Note: the PDK is modified. The flow below ran on ASAP7 with modified .lib files, in which the cells' delays, pin capacitances and power were randomly rescaled. The results are therefore not those of the original ASAP7. The other PDK files (.lef, .gds, wire RC) are unchanged.

$ cat src/rtl/npc_unit_pkg.sv
// Shared MIPS opcode/funct/regimm-rt codes, reset vector and next-PC types for npc_unit.
// Decode helper classifies a D-stage instruction's control-flow kind.
package npc_unit_pkg;

  localparam logic [31:0] NPC_RESET_PC = 32'h0000_3000;

  localparam logic [5:0] OP_SPECIAL = 6'b000000;
  localparam logic [5:0] OP_REGIMM  = 6'b000001;
  localparam logic [5:0] OP_J       = 6'b000010;
  localparam logic [5:0] OP_JAL     = 6'b000011;
  localparam logic [5:0] OP_BEQ     = 6'b000100;

  localparam logic [4:0] RT_BLTZ    = 5'b00000;
  localparam logic [4:0] RT_BGEZAL  = 5'b10001;

  localparam logic [5:0] FN_JR      = 6'b001000;
  localparam logic [5:0] FN_JALR    = 6'b001001;

  typedef enum logic {
    RUN   = 1'b0,
    FAULT = 1'b1
  } npc_state_t;

  typedef enum logic [1:0] {
    KIND_SEQ = 2'd0,
    KIND_BR  = 2'd1,
    KIND_JMP = 2'd2,
    KIND_REG = 2'd3
  } npc_kind_t;

  function automatic npc_kind_t decode_kind(input logic [31:0] instr);
    npc_kind_t kind;
    kind = KIND_SEQ;
    case (instr[31:26])
      OP_BEQ:     kind = KIND_BR;
      OP_REGIMM:  if (instr[20:16] == RT_BGEZAL || instr[20:16] == RT_BLTZ) kind = KIND_BR;
      OP_J,
      OP_JAL:     kind = KIND_JMP;
      OP_SPECIAL: if (instr[5:0] == FN_JR || instr[5:0] == FN_JALR) kind = KIND_REG;
      default:    kind = KIND_SEQ;
    endcase
    return kind;
  endfunction

endpackage

$ cat src/rtl/npc_target.sv
// Combinational next-PC target select from the D-stage instruction, plus redirect and misalign flags.
// Zero latency; no state, so no backpressure of its own.
module npc_target
  import npc_unit_pkg::*;
(
  input  logic [31:0] instr,
  input  logic [31:0] d_pc,
  input  logic [31:0] f_pc,
  input  logic [31:0] rs_data,
  input  logic        cmp_taken,
  output logic [31:0] target,
  output logic        redirect,
  output logic        is_cf,
  output logic        misalign
);

  npc_kind_t   kind;
  logic [31:0] br_off;
  logic [31:0] br_tgt;
  logic [31:0] jmp_tgt;
  logic [31:0] seq_pc;

  assign kind    = decode_kind(instr);
  assign br_off  = {{14{instr[15]}}, instr[15:0], 2'b00};
  assign br_tgt  = d_pc + 32'd4 + br_off;
  assign jmp_tgt = {d_pc[31:28], instr[25:0], 2'b00};
  assign seq_pc  = f_pc + 32'd4;

  always_comb begin
    target   = seq_pc;
    redirect = 1'b0;
    case (kind)
      KIND_BR: begin
        if (cmp_taken) begin
          target   = br_tgt;
          redirect = 1'b1;
        end
      end
      KIND_JMP: begin
        target   = jmp_tgt;
        redirect = 1'b1;
      end
      KIND_REG: begin
        target   = rs_data;
        redirect = 1'b1;
      end
      default: begin
        target   = seq_pc;
        redirect = 1'b0;
      end
    endcase
  end

  assign is_cf    = (kind != KIND_SEQ);
  assign misalign = (target[1:0] != 2'b00);

endmodule

$ cat src/rtl/npc_unit.sv
// Fetch next-PC unit: holds F_PC, follows D-stage branch/jump redirects, traps misaligned targets.
// New F_PC one edge after D decision; stall freezes F_PC. Optional counters under NPC_STATS_EN.
module npc_unit
  import npc_unit_pkg::*;
#(
  parameter logic [31:0] RESET_PC = NPC_RESET_PC
`ifdef NPC_STATS_EN
  , parameter int CNT_W = 32
`endif
) (
  input  logic             clk,
  input  logic             reset,
  input  logic             stall,
  input  logic [31:0]      D_Instr,
  input  logic [31:0]      D_PC,
  input  logic             cmp_taken,
  input  logic [31:0]      D_rs_data,
  output logic [31:0]      F_PC,
  output logic [31:0]      D_link_pc,
  output logic             redirect,
  output logic             pc_fault
`ifdef NPC_STATS_EN
  , output logic [CNT_W-1:0] br_count
  , output logic [CNT_W-1:0] tk_count
`endif
);

  npc_state_t  state_q, state_d;
  logic [31:0] pc_d;
  logic [31:0] tgt;
  logic        tgt_redirect;
  logic        tgt_is_cf;
  logic        tgt_misalign;
  logic        advance;

  npc_target u_target (
    .instr     (D_Instr),
    .d_pc      (D_PC),
    .f_pc      (F_PC),
    .rs_data   (D_rs_data),
    .cmp_taken (cmp_taken),
    .target    (tgt),
    .redirect  (tgt_redirect),
    .is_cf     (tgt_is_cf),
    .misalign  (tgt_misalign)
  );

  always_ff @(posedge clk or posedge reset) begin
    if (reset) begin
      state_q <= RUN;
      F_PC    <= RESET_PC;
    end else begin
      state_q <= state_d;
      F_PC    <= pc_d;
    end
  end

  // FAULT is terminal until reset: PC frozen and no redirect advertised.
  always_comb begin
    state_d  = state_q;
    pc_d     = F_PC;
    redirect = 1'b0;
    advance  = 1'b0;
    case (state_q)
      RUN: begin
        redirect = tgt_redirect;
        if (!stall) begin
          advance = 1'b1;
          if (tgt_misalign) state_d = FAULT;
          else              pc_d    = tgt;
        end
      end
      FAULT: begin
        state_d = FAULT;
      end
      default: begin
        state_d = RUN;
      end
    endcase
  end

  assign pc_fault  = (state_q == FAULT);
  assign D_link_pc = D_PC + 32'd8;

`ifdef NPC_STATS_EN
  always_ff @(posedge clk or posedge reset) begin
    if (reset) begin
      br_count <= '0;
      tk_count <= '0;
    end else if (advance) begin
      if (tgt_is_cf)    br_count <= br_count + 1'b1;
      if (tgt_redirect) tk_count <= tk_count + 1'b1;
    end
  end
`endif

endmodule

$ cat config.mk
export PLATFORM = asap7
export DESIGN_NAME = npc_unit
export DESIGN_NICKNAME = d
export VERILOG_FILES = /design/src/rtl/npc_unit_pkg.sv /design/src/rtl/npc_target.sv /design/src/rtl/npc_unit.sv
export SDC_FILE = /design/constraint.sdc
export NUM_CORES = 1
export LEC_CHECK = 0
export BUFFER_PORTS_ARGS = -buffer_cell BUFx4_ASAP7_75t_R
export CORE_MARGIN = 0.5
export CORE_UTILIZATION = 45
export CORNER = TC
export CTS_CLUSTER_SIZE = 30
export DETAILED_ROUTE_END_ITERATION = 8
export GPL_TIMING_DRIVEN = 0
export PLACE_DENSITY = 0.82
export SLEW_MARGIN = 5
export SYNTH_ARGS = -nofsm -noshare
export SYNTH_HDL_FRONTEND = slang
export SYNTH_HIERARCHICAL = 1
export SYNTH_MINIMUM_KEEP_SIZE = 0
export SYNTH_SLANG_ARGS = --single-unit
export TC_NLDM_LIB_FILES = /design/modified/asap7sc7p5t_AO_RVT_TT_nldm_211120.lib /design/modified/asap7sc7p5t_INVBUF_RVT_TT_nldm_220122.lib /design/modified/asap7sc7p5t_OA_RVT_TT_nldm_211120.lib /design/modified/asap7sc7p5t_SIMPLE_RVT_TT_nldm_211120.lib /design/modified/asap7sc7p5t_SEQ_RVT_TT_nldm_220123.lib
$ cat constraint.sdc
# times in ps, capacitances in fF
create_clock -name clk -period 845 [get_ports clk]
set_input_delay 169 -clock clk [delete_from_list [all_inputs] [get_ports clk]]
set_output_delay 169 -clock clk [all_outputs]
set_load 1 [all_outputs]
$ cat asap7_excerpts/config.mk
# Excerpt of asap7/config.mk
# The design's config.mk overrides what is set with ?=.
export DONT_USE_CELLS          = *x1p*_ASAP7* *xp*_ASAP7*
export DONT_USE_CELLS          += SDF* ICG*
export MIN_ROUTING_LAYER       ?= M2
export MIN_CLK_ROUTING_LAYER   ?= M4
export MAX_ROUTING_LAYER       ?= M7
$ cat asap7_excerpts/tech.lef
# Excerpt of asap7/lef/asap7_tech_1x_201209.lef
LAYER M1
  TYPE ROUTING ;
  DIRECTION VERTICAL ;
  PITCH 0.036 ;
  WIDTH 0.018 ;
END M1
LAYER M2
  TYPE ROUTING ;
  DIRECTION HORIZONTAL ;
  WIDTH 0.018 ;
  PITCH 0.045 0.036 ;
END M2
LAYER M3
  TYPE ROUTING ;
  DIRECTION VERTICAL ;
  PITCH 0.036 ;
  WIDTH 0.018 ;
END M3
LAYER M4
  TYPE ROUTING ;
  DIRECTION HORIZONTAL ;
  PITCH 0.048 ;
  WIDTH 0.024 ;
END M4
LAYER M5
  TYPE ROUTING ;
  DIRECTION VERTICAL ;
  PITCH 0.048 ;
  WIDTH 0.024 ;
END M5
LAYER M6
  TYPE ROUTING ;
  DIRECTION HORIZONTAL ;
  PITCH 0.064 ;
  WIDTH 0.032 ;
END M6
LAYER M7
  TYPE ROUTING ;
  DIRECTION VERTICAL ;
  PITCH 0.064 ;
  WIDTH 0.032 ;
  TYPE ROUTING ;
  DIRECTION VERTICAL ;
END M7
# Excerpt of asap7/lef/asap7sc7p5t_28_R_1x_220121a.lef
SITE asap7sc7p5t
  CLASS CORE ;
  SIZE 0.054 BY 0.270 ;
END asap7sc7p5t
$ cat asap7_excerpts/setRC.tcl
# Excerpt of asap7/setRC.tcl
# Resistance in kohm and capacitance in fF, per um of wire. Final timing uses extracted values instead.
set_layer_rc -layer M2 -resistance 4.62311E-02 -capacitance 1.84542E-01
set_layer_rc -layer M3 -resistance 3.63251E-02 -capacitance 1.53955E-01
set_layer_rc -layer M4 -resistance 2.03083E-02 -capacitance 1.89434E-01
set_layer_rc -layer M5 -resistance 1.93005E-02 -capacitance 1.71593E-01
set_layer_rc -layer M6 -resistance 1.18619E-02 -capacitance 1.76146E-01
set_layer_rc -layer M7 -resistance 1.25311E-02 -capacitance 1.47030E-01
set_wire_rc -signal -resistance 3.23151E-02 -capacitance 1.73323E-01
set_wire_rc -clock -resistance 5.13971E-02 -capacitance 1.44549E-01
$ cat asap7_excerpts/modified/cells.lib
/* modified .lib (not the original values) */
/* An excerpt, not the whole library; the values are the modified ones that the flow read. It holds,
   for a selection of cell families, the type with the most instances after synthesis. It also
   covers part of the worst setup path after layout. Delay tables are given for some arcs of that
   path, cut to the rows and columns near its slews and loads. Further tables are examples, with
   their first few index points only. Units and nominal conditions, the same in each file, are given
   once. Other cells, attributes and tables are omitted. */
/* /design/modified/asap7sc7p5t_AO_RVT_TT_nldm_211120.lib (modified) */
library (asap7sc7p5t_AO_RVT_TT_nldm_211120) {
  delay_model : table_lookup;
  capacitive_load_unit (1,ff);
  leakage_power_unit : "1pW";
  time_unit : "1ps";
  voltage_unit : "1V";
  nom_voltage : 0.7;
  lu_table_template (delay_template_7x7_x1) {
    variable_1 : input_net_transition;
    variable_2 : total_output_net_capacitance;
  }
  power_lut_template (power_template_7x7_x1) {
    variable_1 : input_transition_time;
    variable_2 : total_output_net_capacitance;
  }
  cell (AO21x1_ASAP7_75t_R) {
    area : 0.08748;
    leakage_power () {
      value : 241.453;
    }
    pin (Y) {
      direction : output;
      function : "(A1 * A2) + (B)";
      max_capacitance : 46.08;
      timing () {
        related_pin : "A1";
        timing_sense : positive_unate;
        timing_type : combinational;
        cell_rise (delay_template_7x7_x1) {
          index_1 ("5, 10, 20");
          index_2 ("0.72, 1.44");
          values ( \
            "17.8382, 21.3394", \
            "19.0235, 22.523", \
            "21.2007, 24.7039" \
          );
        }
      }
      internal_power () {
        related_pin : "B";
        when : "(!A1 * !A2)";
        rise_power (power_template_7x7_x1) {
          index_1 ("5, 10");
          index_2 ("0.72, 1.44");
          values ( \
            "0.135436, 0.140869", \
            "0.129862, 0.134988" \
          );
        }
      }
    }
    pin (A1) {
      direction : input;
      capacitance : 0.683911;
    }
    pin (A2) {
      direction : input;
      capacitance : 0.701125;
    }
    pin (B) {
      direction : input;
      capacitance : 0.702007;
    }
  }
}
/* /design/modified/asap7sc7p5t_INVBUF_RVT_TT_nldm_220122.lib (modified) */
library (asap7sc7p5t_INVBUF_RVT_TT_nldm_211120) {
  lu_table_template (delay_template_7x7_x1) {
    variable_1 : input_net_transition;
    variable_2 : total_output_net_capacitance;
  }
  cell (BUFx2_ASAP7_75t_R) {
    area : 0.0729;
    leakage_power () {
      value : 219.646;
    }
    pin (Y) {
      direction : output;
      function : "A";
      max_capacitance : 92.16;
    }
    pin (A) {
      direction : input;
      capacitance : 0.534279;
    }
  }
  cell (BUFx4_ASAP7_75t_R) {
    area : 0.10206;
    pin (Y) {
      direction : output;
      function : "A";
      max_capacitance : 184.32;
      timing () {
        related_pin : "A";
        timing_sense : positive_unate;
        timing_type : combinational;
        cell_fall (delay_template_7x7_x1) {
          index_1 ("5, 10, 20");
          index_2 ("2.88, 5.76");
          values ( \
            "52.7309, 60.0602", \
            "56.0671, 63.3538", \
            "63.2597, 70.5715" \
          );
        }
      }
    }
    pin (A) {
      direction : input;
      capacitance : 0.538751;
    }
  }
  cell (INVx1_ASAP7_75t_R) {
    area : 0.04374;
    leakage_power () {
      value : 107.433;
    }
    pin (Y) {
      direction : output;
      function : "!A";
      max_capacitance : 46.08;
      timing () {
        related_pin : "A";
        timing_sense : negative_unate;
        timing_type : combinational;
        cell_rise (delay_template_7x7_x1) {
          index_1 ("20, 40, 80");
          index_2 ("0.72, 1.44, 2.88");
          values ( \
            "17.7376, 23.361, 32.3818", \
            "24.0055, 31.6689, 43.2012", \
            "32.2582, 43.0286, 59.2733" \
          );
        }
      }
    }
    pin (A) {
      direction : input;
      capacitance : 0.77491;
    }
  }
}
/* /design/modified/asap7sc7p5t_OA_RVT_TT_nldm_211120.lib (modified) */
library (asap7sc7p5t_OA_RVT_TT_nldm_211120) {
  lu_table_template (delay_template_7x7_x1) {
    variable_1 : input_net_transition;
    variable_2 : total_output_net_capacitance;
  }
  cell (OA21x2_ASAP7_75t_R) {
    area : 0.10206;
    leakage_power () {
      value : 334.305;
    }
    pin (Y) {
      direction : output;
      function : "(A1 * B) + (A2 * B)";
      max_capacitance : 92.16;
      timing () {
        related_pin : "A2";
        timing_sense : positive_unate;
        timing_type : combinational;
        cell_fall (delay_template_7x7_x1) {
          index_1 ("10, 20");
          index_2 ("1.44, 2.88, 5.76");
          values ( \
            "37.4181, 42.5802, 51.1118", \
            "42.1125, 47.2726, 55.826" \
          );
        }
      }
    }
    pin (A1) {
      direction : input;
      capacitance : 0.576871;
    }
    pin (A2) {
      direction : input;
      capacitance : 0.608287;
    }
    pin (B) {
      direction : input;
      capacitance : 0.59556;
    }
  }
}
/* /design/modified/asap7sc7p5t_SIMPLE_RVT_TT_nldm_211120.lib (modified) */
library (asap7sc7p5t_SIMPLE_RVT_TT_nldm_211120) {
  lu_table_template (delay_template_7x7_x1) {
    variable_1 : input_net_transition;
    variable_2 : total_output_net_capacitance;
  }
  power_lut_template (power_template_7x7_x1) {
    variable_1 : input_transition_time;
    variable_2 : total_output_net_capacitance;
  }
  cell (AND2x2_ASAP7_75t_R) {
    area : 0.08748;
    leakage_power () {
      value : 227.675;
    }
    pin (Y) {
      direction : output;
      function : "(A * B)";
      max_capacitance : 92.16;
      timing () {
        related_pin : "B";
        timing_sense : positive_unate;
        timing_type : combinational;
        cell_rise (delay_template_7x7_x1) {
          index_1 ("20, 40");
          index_2 ("1.44, 2.88");
          values ( \
            "27.2218, 31.2659", \
            "32.9797, 37.1226" \
          );
        }
      }
    }
    pin (A) {
      direction : input;
      capacitance : 0.550992;
    }
    pin (B) {
      direction : input;
      capacitance : 0.600007;
    }
  }
  cell (MAJx2_ASAP7_75t_R) {
    area : 0.13122;
    leakage_power () {
      value : 255.633;
    }
    pin (Y) {
      direction : output;
      function : "(A * B) + (A * C) + (B * C)";
      max_capacitance : 92.16;
      timing () {
        related_pin : "A";
        timing_sense : positive_unate;
        timing_type : combinational;
        cell_rise (delay_template_7x7_x1) {
          index_1 ("5, 10");
          index_2 ("1.44, 2.88, 5.76");
          values ( \
            "41.6504, 49.0412, 61.5901", \
            "44.4856, 51.8617, 64.41" \
          );
        }
      }
    }
    pin (A) {
      direction : input;
      capacitance : 0.537856;
    }
    pin (B) {
      direction : input;
      capacitance : 1.01494;
    }
    pin (C) {
      direction : input;
      capacitance : 0.863109;
    }
  }
  cell (NAND2x1_ASAP7_75t_R) {
    area : 0.08748;
    leakage_power () {
      value : 101.271;
    }
    pin (Y) {
      direction : output;
      function : "(!A) + (!B)";
      max_capacitance : 46.08;
    }
    pin (A) {
      direction : input;
      capacitance : 0.990183;
    }
    pin (B) {
      direction : input;
      capacitance : 0.990331;
    }
  }
  cell (NAND2x2_ASAP7_75t_R) {
    area : 0.1458;
    pin (Y) {
      direction : output;
      function : "(!A) + (!B)";
      max_capacitance : 92.16;
      timing () {
        related_pin : "B";
        timing_sense : negative_unate;
        timing_type : combinational;
        cell_fall (delay_template_7x7_x1) {
          index_1 ("20, 40, 80");
          index_2 ("5.76, 11.52");
          values ( \
            "21.8151, 31.8183", \
            "28.4724, 40.1718", \
            "36.7596, 52.8539" \
          );
        }
      }
    }
    pin (A) {
      direction : input;
      capacitance : 1.92205;
    }
    pin (B) {
      direction : input;
      capacitance : 2.03952;
    }
  }
  cell (NOR2x1_ASAP7_75t_R) {
    area : 0.08748;
    leakage_power () {
      value : 107.502;
    }
    pin (Y) {
      direction : output;
      function : "(!A * !B)";
      max_capacitance : 46.08;
    }
    pin (A) {
      direction : input;
      capacitance : 0.901224;
    }
    pin (B) {
      direction : input;
      capacitance : 0.915462;
    }
  }
  cell (NOR2x2_ASAP7_75t_R) {
    area : 0.1458;
    pin (Y) {
      direction : output;
      function : "(!A * !B)";
      max_capacitance : 92.16;
      timing () {
        related_pin : "A";
        timing_sense : negative_unate;
        timing_type : combinational;
        cell_rise (delay_template_7x7_x1) {
          index_1 ("20, 40, 80");
          index_2 ("1.44, 2.88, 5.76, 11.52");
          values ( \
            "23.8236, 29.6403, 39.9483, 60.2265", \
            "29.5035, 36.4859, 48.6801, 69.7592", \
            "36.8176, 46.0581, 61.3148, 86.455" \
          );
        }
      }
    }
    pin (A) {
      direction : input;
      capacitance : 1.73771;
    }
    pin (B) {
      direction : input;
      capacitance : 1.84575;
    }
  }
  cell (OR4x1_ASAP7_75t_R) {
    area : 0.10206;
    leakage_power () {
      value : 210.52;
    }
    pin (Y) {
      direction : output;
      function : "(A) + (B) + (C) + (D)";
      max_capacitance : 46.08;
    }
    pin (A) {
      direction : input;
      capacitance : 0.518672;
    }
    pin (B) {
      direction : input;
      capacitance : 0.480114;
    }
    pin (C) {
      direction : input;
      capacitance : 0.476566;
    }
    pin (D) {
      direction : input;
      capacitance : 0.493492;
    }
  }
  cell (OR5x1_ASAP7_75t_R) {
    area : 0.11664;
    pin (Y) {
      direction : output;
      function : "(A) + (B) + (C) + (D) + (E)";
      max_capacitance : 46.08;
      timing () {
        related_pin : "E";
        timing_sense : positive_unate;
        timing_type : combinational;
        cell_fall (delay_template_7x7_x1) {
          index_1 ("5, 10");
          index_2 ("2.88, 5.76");
          values ( \
            "65.242, 78.7685", \
            "66.5041, 80.0258" \
          );
        }
      }
    }
    pin (A) {
      direction : input;
      capacitance : 0.449495;
    }
    pin (B) {
      direction : input;
      capacitance : 0.40861;
    }
    pin (C) {
      direction : input;
      capacitance : 0.407165;
    }
    pin (D) {
      direction : input;
      capacitance : 0.407713;
    }
    pin (E) {
      direction : input;
      capacitance : 0.440171;
    }
  }
  cell (TIEHIx1_ASAP7_75t_R) {
    area : 0.04374;
    leakage_power () {
      value : 1.90273;
    }
    pin (H) {
      direction : output;
      function : "1";
    }
  }
  cell (XNOR2x2_ASAP7_75t_R) {
    area : 0.16038;
    leakage_power () {
      value : 520.381;
    }
    pin (Y) {
      direction : output;
      function : "(A * B) + (!A * !B)";
      max_capacitance : 92.16;
      timing () {
        related_pin : "A";
        timing_sense : positive_unate;
        timing_type : combinational;
        when : "B";
        cell_rise (delay_template_7x7_x1) {
          index_1 ("5, 10, 20");
          index_2 ("1.44, 2.88");
          values ( \
            "25.4723, 29.7711", \
            "26.8153, 31.1136", \
            "29.4304, 33.7144" \
          );
        }
      }
      internal_power () {
        related_pin : "B";
        when : "!A";
        rise_power (power_template_7x7_x1) {
          index_1 ("5, 10");
          index_2 ("1.44, 2.88, 5.76");
          values ( \
            "0.499485, 0.50748, 0.515336", \
            "0.495447, 0.50311, 0.510678" \
          );
        }
      }
    }
    pin (A) {
      direction : input;
      capacitance : 1.06992;
    }
    pin (B) {
      direction : input;
      capacitance : 1.03438;
    }
  }
}
/* /design/modified/asap7sc7p5t_SEQ_RVT_TT_nldm_220123.lib (modified) */
library (asap7sc7p5t_SEQ_RVT_TT_nldm_220123) {
  lu_table_template (delay_template_7x7) {
    variable_1 : input_net_transition;
    variable_2 : total_output_net_capacitance;
  }
  power_lut_template (passive_power_template_7x1) {
    variable_1 : input_transition_time;
  }
  cell (DFFASRHQNx1_ASAP7_75t_R) {
    area : 0.37908;
    leakage_power () {
      value : 533.827;
    }
    pin (QN) {
      direction : output;
      function : "IQN";
      max_capacitance : 46.08;
      timing () {
        related_pin : "CLK";
        timing_sense : non_unate;
        timing_type : rising_edge;
        cell_rise (delay_template_7x7) {
          index_1 ("5, 10");
          index_2 ("0.72, 1.44");
          values ( \
            "56.4146, 62.1199", \
            "58.3118, 64.0152" \
          );
        }
      }
    }
    pin (CLK) {
      direction : input;
      capacitance : 0.416609;
      internal_power () {
        when : "(!D * !RESETN * !SETN * !QN)";
        rise_power (passive_power_template_7x1) {
          index_1 ("5, 10");
          values ( \
            "0.341778, 0.338058" \
          );
        }
      }
    }
    pin (D) {
      direction : input;
      capacitance : 0.505511;
    }
    pin (RESETN) {
      direction : input;
      capacitance : 0.665811;
    }
    pin (SETN) {
      direction : input;
      capacitance : 0.971505;
    }
    ff (IQN,IQNN) {
      clear : "!SETN";
      clocked_on : "CLK";
      next_state : "!D";
      preset : "!RESETN";
    }
  }
}
# results with the modified .lib
# ---- Word level (Yosys, flattened, before mapping)
# Cells that the tools add are included.
dict set report word_totals {
  in_bits 100
  n_memories 0
  ff_bits 33
  mem_bits_ro 0
  ramBits 0
  out_inout_bits 66
  latchBits 0
}
dict set report classes {
  div 0
  mul 0
  muxes 11
  shifts 0
  eq_ne 10
  order_cmp 0
  n_addsub 4
  reduce_logical 8
  bitwise_logic 3
}
# op n
set ops {}
lappend ops {{case mux 32 bit (3 select lines)} 1}
lappend ops {{adder 32 x 3 -> 32 bit (second input constant)} 2}
lappend ops {{adder 32 bit} 1}
lappend ops {{adder 32 x 4 -> 32 bit (second input constant)} 1}
lappend ops {{two-way mux 32 bit} 1}
lappend ops {{equality test 6 x 2 -> 1 bit (second input constant)} 2}
lappend ops {{equality test 6 x 4 -> 1 bit (second input constant)} 2}
lappend ops {{case mux 2 bit (4 select lines)} 1}
lappend ops {{equality test 6 x 1 -> 1 bit (second input constant)} 1}
lappend ops {{equality test 6 x 3 -> 1 bit (second input constant)} 1}
lappend ops {{zero test 6 bit} 1}
lappend ops {{equality test 5 bit (second input constant)} 1}
lappend ops {{zero test 5 bit} 1}
lappend ops {{two-way mux 1 bit} 5}
lappend ops {{equality test 2 bit (second input constant)} 2}
lappend ops {{case mux 1 bit (2 select lines)} 2}
lappend ops {{OR reduction 2 bit} 2}
lappend ops {{inverter 1 bit} 3}
lappend ops {{AND reduction 3 bit} 1}
lappend ops {{equality test 2 x 1 -> 1 bit (second input constant)} 1}
lappend ops {{logical OR 1 bit} 2}
lappend ops {{two-way mux 2 bit} 1}
lappend ops {{nonzero test 2 bit} 1}

# ---- Depth between registers and ports, before layout
dict set report logic_depth {
  word_depth 10
  mapped_depth 16
  depth_no_buf 12
}

# ---- Hierarchy
# Netlist, hierarchy kept.
# module cells_each seq_area_each_um2 area_each_um2 n_inst
set modules_own_cells {}
lappend modules_own_cells {npc_target 550 0.000 59.282 1}
lappend modules_own_cells {npc_unit 219 12.510 30.851 1}

# ---- Worst setup path before layout
# Ideal clock, no wire load.
dict set report synth_path {
  kind {input port to flip-flop}
  from {input port D_Instr[5]}
  to {register F_PC[0]}
  path_slack_ps 42.4
  setup_ps 25.7
  required_time_ps 819.3
  stages 15
  t_arrival_ps 776.8
  path_buffers 4
  cell_sequence {BUFx6f OR2x2 OR5x1 OA21x2 OA21x2 NOR2x2 BUFx4f AND3x1 AO21x1 AO21x2 OR2x2 OR3x1 BUFx6f BUFx2 OA21x2}
}
dict set report synth_between {
  elab_chain_cells 9
  elab_cells_between_ends 12
}
# item line_no
set synth_lines {}
lappend synth_lines {{from (decl)} npc_unit.sv:14} ;# input logic [31:0] D_Instr,
lappend synth_lines {{equality test 6 x 4 -> 1 bit} npc_unit_pkg.sv:39} ;# OP_SPECIAL: if (instr[5:0] == FN_JR || instr[5:0] == FN_JALR) kind = KIND_REG;
lappend synth_lines {{logical OR 1 bit *} npc_unit_pkg.sv:39}
lappend synth_lines {{two-way mux 2 bit *} npc_unit_pkg.sv:39}
lappend synth_lines {{case mux 2 bit (4 select lines) *} npc_unit_pkg.sv:34} ;# case (instr[31:26])
lappend synth_lines {{equality test 2 bit / equality test 2 x 1 -> 1 bit (equally long branches)} npc_target.sv:32} ;# case (kind)
lappend synth_lines {{case mux 32 bit (3 select lines) *} npc_target.sv:32}
lappend synth_lines {{net tgt[1]} npc_unit.sv:30} ;# logic [31:0] tgt;
lappend synth_lines {{nonzero test 2 bit *} npc_target.sv:55} ;# assign misalign = (target[1:0] != 2'b00);
lappend synth_lines {{net tgt_misalign} npc_unit.sv:33} ;# logic tgt_misalign;
lappend synth_lines {{inverter 1 bit (no line) *} --}
lappend synth_lines {{AND reduction 3 bit (no line) *} --}
lappend synth_lines {{to (signal assigned)} npc_unit.sv:54} ;# F_PC <= pc_d;
lappend synth_lines {{to (decl)} npc_unit.sv:18} ;# output logic [31:0] F_PC,
# The timed path passes the listed nets; every way through them passes the cells marked *.
# A chain may end at the register's enable or synchronous reset.

# ---- Worst setup path after layout
dict set report layout_path {
  from {input port D_Instr[4]}
  to {output port redirect}
}
dict set report layout_between {
  elab_chain_cells 8
  elab_cells_between_ends 11
}
# item line_no
set layout_lines {}
lappend layout_lines {{equality test 6 x 4 -> 1 bit} npc_unit_pkg.sv:39}
lappend layout_lines {{logical OR 1 bit *} npc_unit_pkg.sv:39}
lappend layout_lines {{two-way mux 2 bit *} npc_unit_pkg.sv:39}
lappend layout_lines {{case mux 2 bit (4 select lines) *} npc_unit_pkg.sv:34}
lappend layout_lines {{equality test 2 bit} npc_target.sv:32}
lappend layout_lines {{OR reduction 2 bit (no line)} --}
lappend layout_lines {{case mux 1 bit (2 select lines) *} npc_target.sv:32}
lappend layout_lines {{net tgt_redirect} npc_unit.sv:31} ;# logic tgt_redirect;
lappend layout_lines {{two-way mux 1 bit *} npc_unit.sv:64} ;# case (state_q)
lappend layout_lines {{to (decl)} npc_unit.sv:20} ;# output logic redirect,
# Marks and branches as above.

# ---- Cells and area after synthesis, for the excerpt's cell types
# lib_cell n area_um2
set synth_cell_usage {}
lappend synth_cell_usage {AO21x1 77 6.736}
lappend synth_cell_usage {AND2x2 73 6.386}
lappend synth_cell_usage {NAND2x1 71 6.211}
lappend synth_cell_usage {XNOR2x2 64 10.264}
lappend synth_cell_usage {INVx1 61 2.668}
lappend synth_cell_usage {OA21x2 48 4.899}
lappend synth_cell_usage {DFFASRHQNx1 33 12.510}
lappend synth_cell_usage {BUFx2 26 1.895}
lappend synth_cell_usage {OR4x1 14 1.429}
lappend synth_cell_usage {NOR2x1 12 1.050}
lappend synth_cell_usage {MAJx2 9 1.181}
lappend synth_cell_usage {NOR2x2 2 0.292}
lappend synth_cell_usage {OR5x1 2 0.233}
lappend synth_cell_usage {NAND2x2 1 0.146}
lappend synth_cell_usage {TIEHIx1 1 0.044}
lappend synth_cell_usage {{types not in the excerpt (32)} 275 34.190}
lappend synth_cell_usage {total 769 90.134}

# ---- Cell delays on the worst setup path of the routed design
# Extracted parasitics: loads include the wires, and delays are computed at the effective capacitance, not at the whole load.
dict set report layout_path_start {
  kind {input port to output port}
  port_arrival_ps 169.0
}
# lib_cell pins edges input_wire_delay_ps input_slew_ps fanout load_fF cell_delay_ps
set layout_path_arcs {}
lappend layout_path_arcs {BUFx4 {A -> Y} {fall -> fall} 0.0 0.1 6 5.02 54.8}
lappend layout_path_arcs {OR2x2 {B -> Y} {fall -> fall} 0.5 34.2 1 0.51 33.4}
lappend layout_path_arcs {OR5x1 {E -> Y} {fall -> fall} 0.0 9.9 3 3.55 69.3}
lappend layout_path_arcs {OA21x2 {B -> Y} {fall -> fall} 0.7 42.8 1 1.27 42.6}
lappend layout_path_arcs {OA21x2 {A2 -> Y} {fall -> fall} 0.2 15.9 2 2.38 43.5}
lappend layout_path_arcs {NOR2x2 {A -> Y} {fall -> rise} 0.2 22.2 2 3.04 30.9}
lappend layout_path_arcs {NAND2x2 {B -> Y} {rise -> fall} 0.3 43.3 7 6.39 30.2}
lappend layout_path_arcs {AND2x2 {B -> Y} {fall -> fall} 0.5 45.0 12 9.92 52.7}
lappend layout_path_arcs {INVx1 {A -> Y} {fall -> rise} 2.4 47.0 1 1.09 29.6}
lappend layout_path_arcs {AND2x2 {B -> Y} {rise -> rise} 0.2 33.3 1 0.59 28.6}
lappend layout_path_arcs {BUFx4 {A -> Y} {rise -> rise} 0.0 9.9 1 1.12 46.1}
dict set report layout_path_end {
  t_arrival_ps 635.8
  required_time_ps 676.0
  path_slack_ps 40.2
}

# results with the modified .lib
==> results.tsv <==
stage	metric	value	unit
power	PD cells	2700	nW/um^2
floorplanning	row count	52	
logic_synthesis	synthesized flop and latch total	33	
logic_synthesis	Seq/Total Area, Yosys	13.9	%
grt	GRT Total Usage	11.7	%
power	sequential share of power	23.4	%
logic_synthesis	post-synthesis cell type count	47	
clocking	clock slew at reported path FFs	43	ps
layout	Nets	1073	
setup_path	CP Launch Type	input pin	
power	clock power share	12.7	%
layout	post-route insts no fill	1077	
clocking	CTS Sinks	33	
sta	Final setup viols	0	
drt	Pre-antenna DRT Iters	4	
logic_synthesis	post-synthesis instance total	769	
hold_path	min-delay worst type	reg -> reg	
logic_synthesis	Syn Std Cell Area	90.1	sq um
drt	drt drc	0	
power	Pleak	172	nW
floorplanning	Die Span Y	15.2	um
sta	setup tns final	0	ps
grt	number of global-route vias before repair	7193	
outcome	status	complete, no violations	
sta	fmax	1240	MHz
layout	n_diodes	0	
logic_synthesis	Synth warnings	33	
clocking	Clock Latency Late Sink	121	ps
drt	final WL	2230	um
sta	post-route clock period utilization	95.2	%
placed_design	number of instances in the placed design	1069	
layout	share of post-route cells with drive strength above 1	53.9	%
floorplanning	I/O pin count	166	
clocking	clk root buf	BUFx4	
drt	vias per cell	7.32	
sta	unrepaired setup endpoints after global routing	false	
power	Net Sw Frac	32.5	%
drt	Antenna Nets Post-Route	0	
floorplanning	Starting Density	45.5	%
grt	total grt overflow	0	
placed_design	GP Congestion	0.583	
logic_synthesis	Avg Cell Area, Syn	0.117	sq um
floorplanning	full die area	230	sq um
layout	Final Cell Area	112	sq um
setup_path	Slowest cell on crit path	OR5x1	
clocking	CTS max path bufs	2	
power	combinational power share	63.9	%
grt	first-pass GRT wire length	3440	um
setup_path	Setup CP Type	in -> out	
drt	Avg WL per Cell	2.07	um
floorplanning	die width	15.2	um
logic_synthesis	Post-synth ARST share	100	%
clocking	CTS tree	built	
power	worst vdd ir	873	uV
setup_path	CP arrival	636	ps
sta	Period minus WS final	805	ps
placed_design	I/O Buffers	163	
power	Pwr Total	0.304	mW
power	Power Internal	0.205	mW
clocking	CTS hold repair buffers	0	
layout	Layout area overhead	24.7	%
placed_design	placed cell area	111	sq um
sta	Final Hold Viols	0	
placed_design	DP Wirelength	1900	um
grt	pin count of the biggest net entering global routing	20	
drt	total number of vias	7888	
power	Psw	0.0988	mW
setup_path	Critical Path RT	676	ps
run	Max Cap Viol	0	
setup_path	CP endpoint kind	primary output	
drt	drt first-iter violations	212	
clocking	CTS Buf Count	5	
sta	slew margin rel.	67.5	%
sta	final count of pins violating max slew	0	
setup_path	CP cell instances	BUFx4 > OR2x2 > OR5x1 > OA21x2 > OA21x2 > NOR2x2 > NAND2x2 > AND2x2 > INVx1 > AND2x2 > BUFx4	
sta	Worst-Margin Slew	104	ps
sta	skew final	6.52	ps
setup_path	max incr delay on CP	69	ps
logic_synthesis	ys flop type	DFFASRHQNx1	
setup_path	peak fanout along the critical path	12	
clocking	htree depth	2	
floorplanning	Core Area	198	sq um
==> power by group through the flow <==
stage	clock (mW)	sequential [mW]	combinational, mW
CTS	0.0383	0.0712	0.194
floorplan	0	0.0726	0.143
finish	0.0384	0.0712	0.194
detailed placement	0	0.0731	0.193
global route	0.0398	0.0717	0.202
global placement	0	0.0731	0.192
==> kinds of logic (layout without fill, tap and decap cells) <==
family / after synthesis / count (layout) / share of synthesized area [%]
other: 1 / 33 / 0.0485
adders and majority gates: 10 / 10 / 1.54
AOI/OAI and AO/OA: 198 / 198 / 23.4
DFF: 33 / 33 / 13.9
and+or+nand+nor: 295 / 295 / 30.8
xor gates and xnor gates: 131 / 131 / 23.4
buffers and inverters: 101 / 273 / 6.91
==> per-stage QoR <==
stage,hold slack (ps),worst slack (ps),utilization (%)
2_1_floorplan,86.2,42.4,-
3_3_place_gp,88.4,-37.4,56.2
3_5_place_dp,88.1,-42.0,56.3
4_1_cts,86.9,45.6,56.8
5_1_grt,88.8,31.6,56.8
6_report,86.9,40.2,56.8
==> registers in the layout, indices dropped and copies added (netlist names) <==
name,cells
F_PC,32
pc_fault,1
==> worst max-delay path: cells and delay by family <==
kind                   cells  cell delay, ps
AO/OA/AOI/OAI              2              86
buffers and inverters      3             130
AND/OR/NAND/NOR            6             245
==> per-layer routing <==
layer / wire (um) / global-route usage, %
M2: 793 / 26.7
M3: 1100 / 24.3
M4: 232 / 2.04
M5: 98 / 3.44
M6: 0 / 0
M7: 0 / 0
==> synth_stat cells, types with 2 or more instances <==
library cell,n,area (sq um)
AO21x1,77,6.74
AND4x1,30,3.06
OAI21x1,4,0.467
OR3x1,10,0.875
AO32x1,9,1.05
AO21x2,5,0.510
NOR2x1,12,1.05
XOR2x2,61,9.78
OA21x2,48,4.90
AO221x1,4,0.583
BUFx4f,2,0.233
AND3x1,51,4.46
BUFx6f,4,0.583
AND2x2,73,6.39
OA211x2,23,2.68
OR4x1,14,1.43
OR5x1,2,0.233
INVx1,61,2.67
AND4x2,6,0.700
AO222x2,3,0.525
BUFx3,6,0.525
OA22x2,3,0.437
MAJx2,9,1.18
AND5x2,2,0.583
NOR2x2,2,0.292
AND5x1,10,1.17
XNOR2x2,64,10.3
BUFx2,26,1.90
NAND2x1,71,6.21
XOR2x1,6,1.05
AOI21x1,5,0.583
DFFASRHQNx1,33,12.5
AO22x1,11,1.44
NAND3x1,2,0.321
OR2x2,8,0.700
==> path summary, 6_finish.rpt <==
kind,startpoint,to,slack (ps),depth (start not counted)
worst max-delay path,D_Instr[4],redirect,40,11
worst min-delay path,F_PC[19],F_PC[19],87,2
worst max register to register,F_PC[2],F_PC[20],242,11
worst min register to register,F_PC[19],F_PC[19],87,2
max in group asynchronous,reset,F_PC[13],597,3
min in group asynchronous,reset,F_PC[6],95,2
==> area by class of cell <==
type                       instances  area [sq um]
buffer                            38          3.41
clock buffer                       7         0.919
clock inverter                     1        0.0729
fill                            1097          85.4
inverter                          62          2.74
multi-input combinational        634          71.4
sequential                        33          12.5
tap                              104          3.03
tie                               33          1.44
timing repair buffer             165          17.0
==> placed cells by master, fill, tap and decap left out, drive strengths merged, types with 4 or more instances in the layout <==
master,Yosys,layout
BUF,39,210
AO21,82,82
AND2,73,73
NAND2,72,72
XOR2,67,67
XNOR2,64,64
INV,62,63
AND3,51,51
OA21,48,48
AND4,36,36
DFFASRHQN,33,33
TIEHI,1,33
OA211,23,23
OR4,14,14
NOR2,14,14
AND5,12,12
AO22,11,11
OR3,10,10
MAJ,9,9
AO32,9,9
OR2,8,8
AOI21,5,5
AO221,4,4
OAI21,4,4
==> what timing repair did <==
action	4_1_cts	5_1_grt
endpoints found under the setup margin	1	0
setup buffers	1	0
resized for setup	0	0
(Power assumes the default switching activity.)
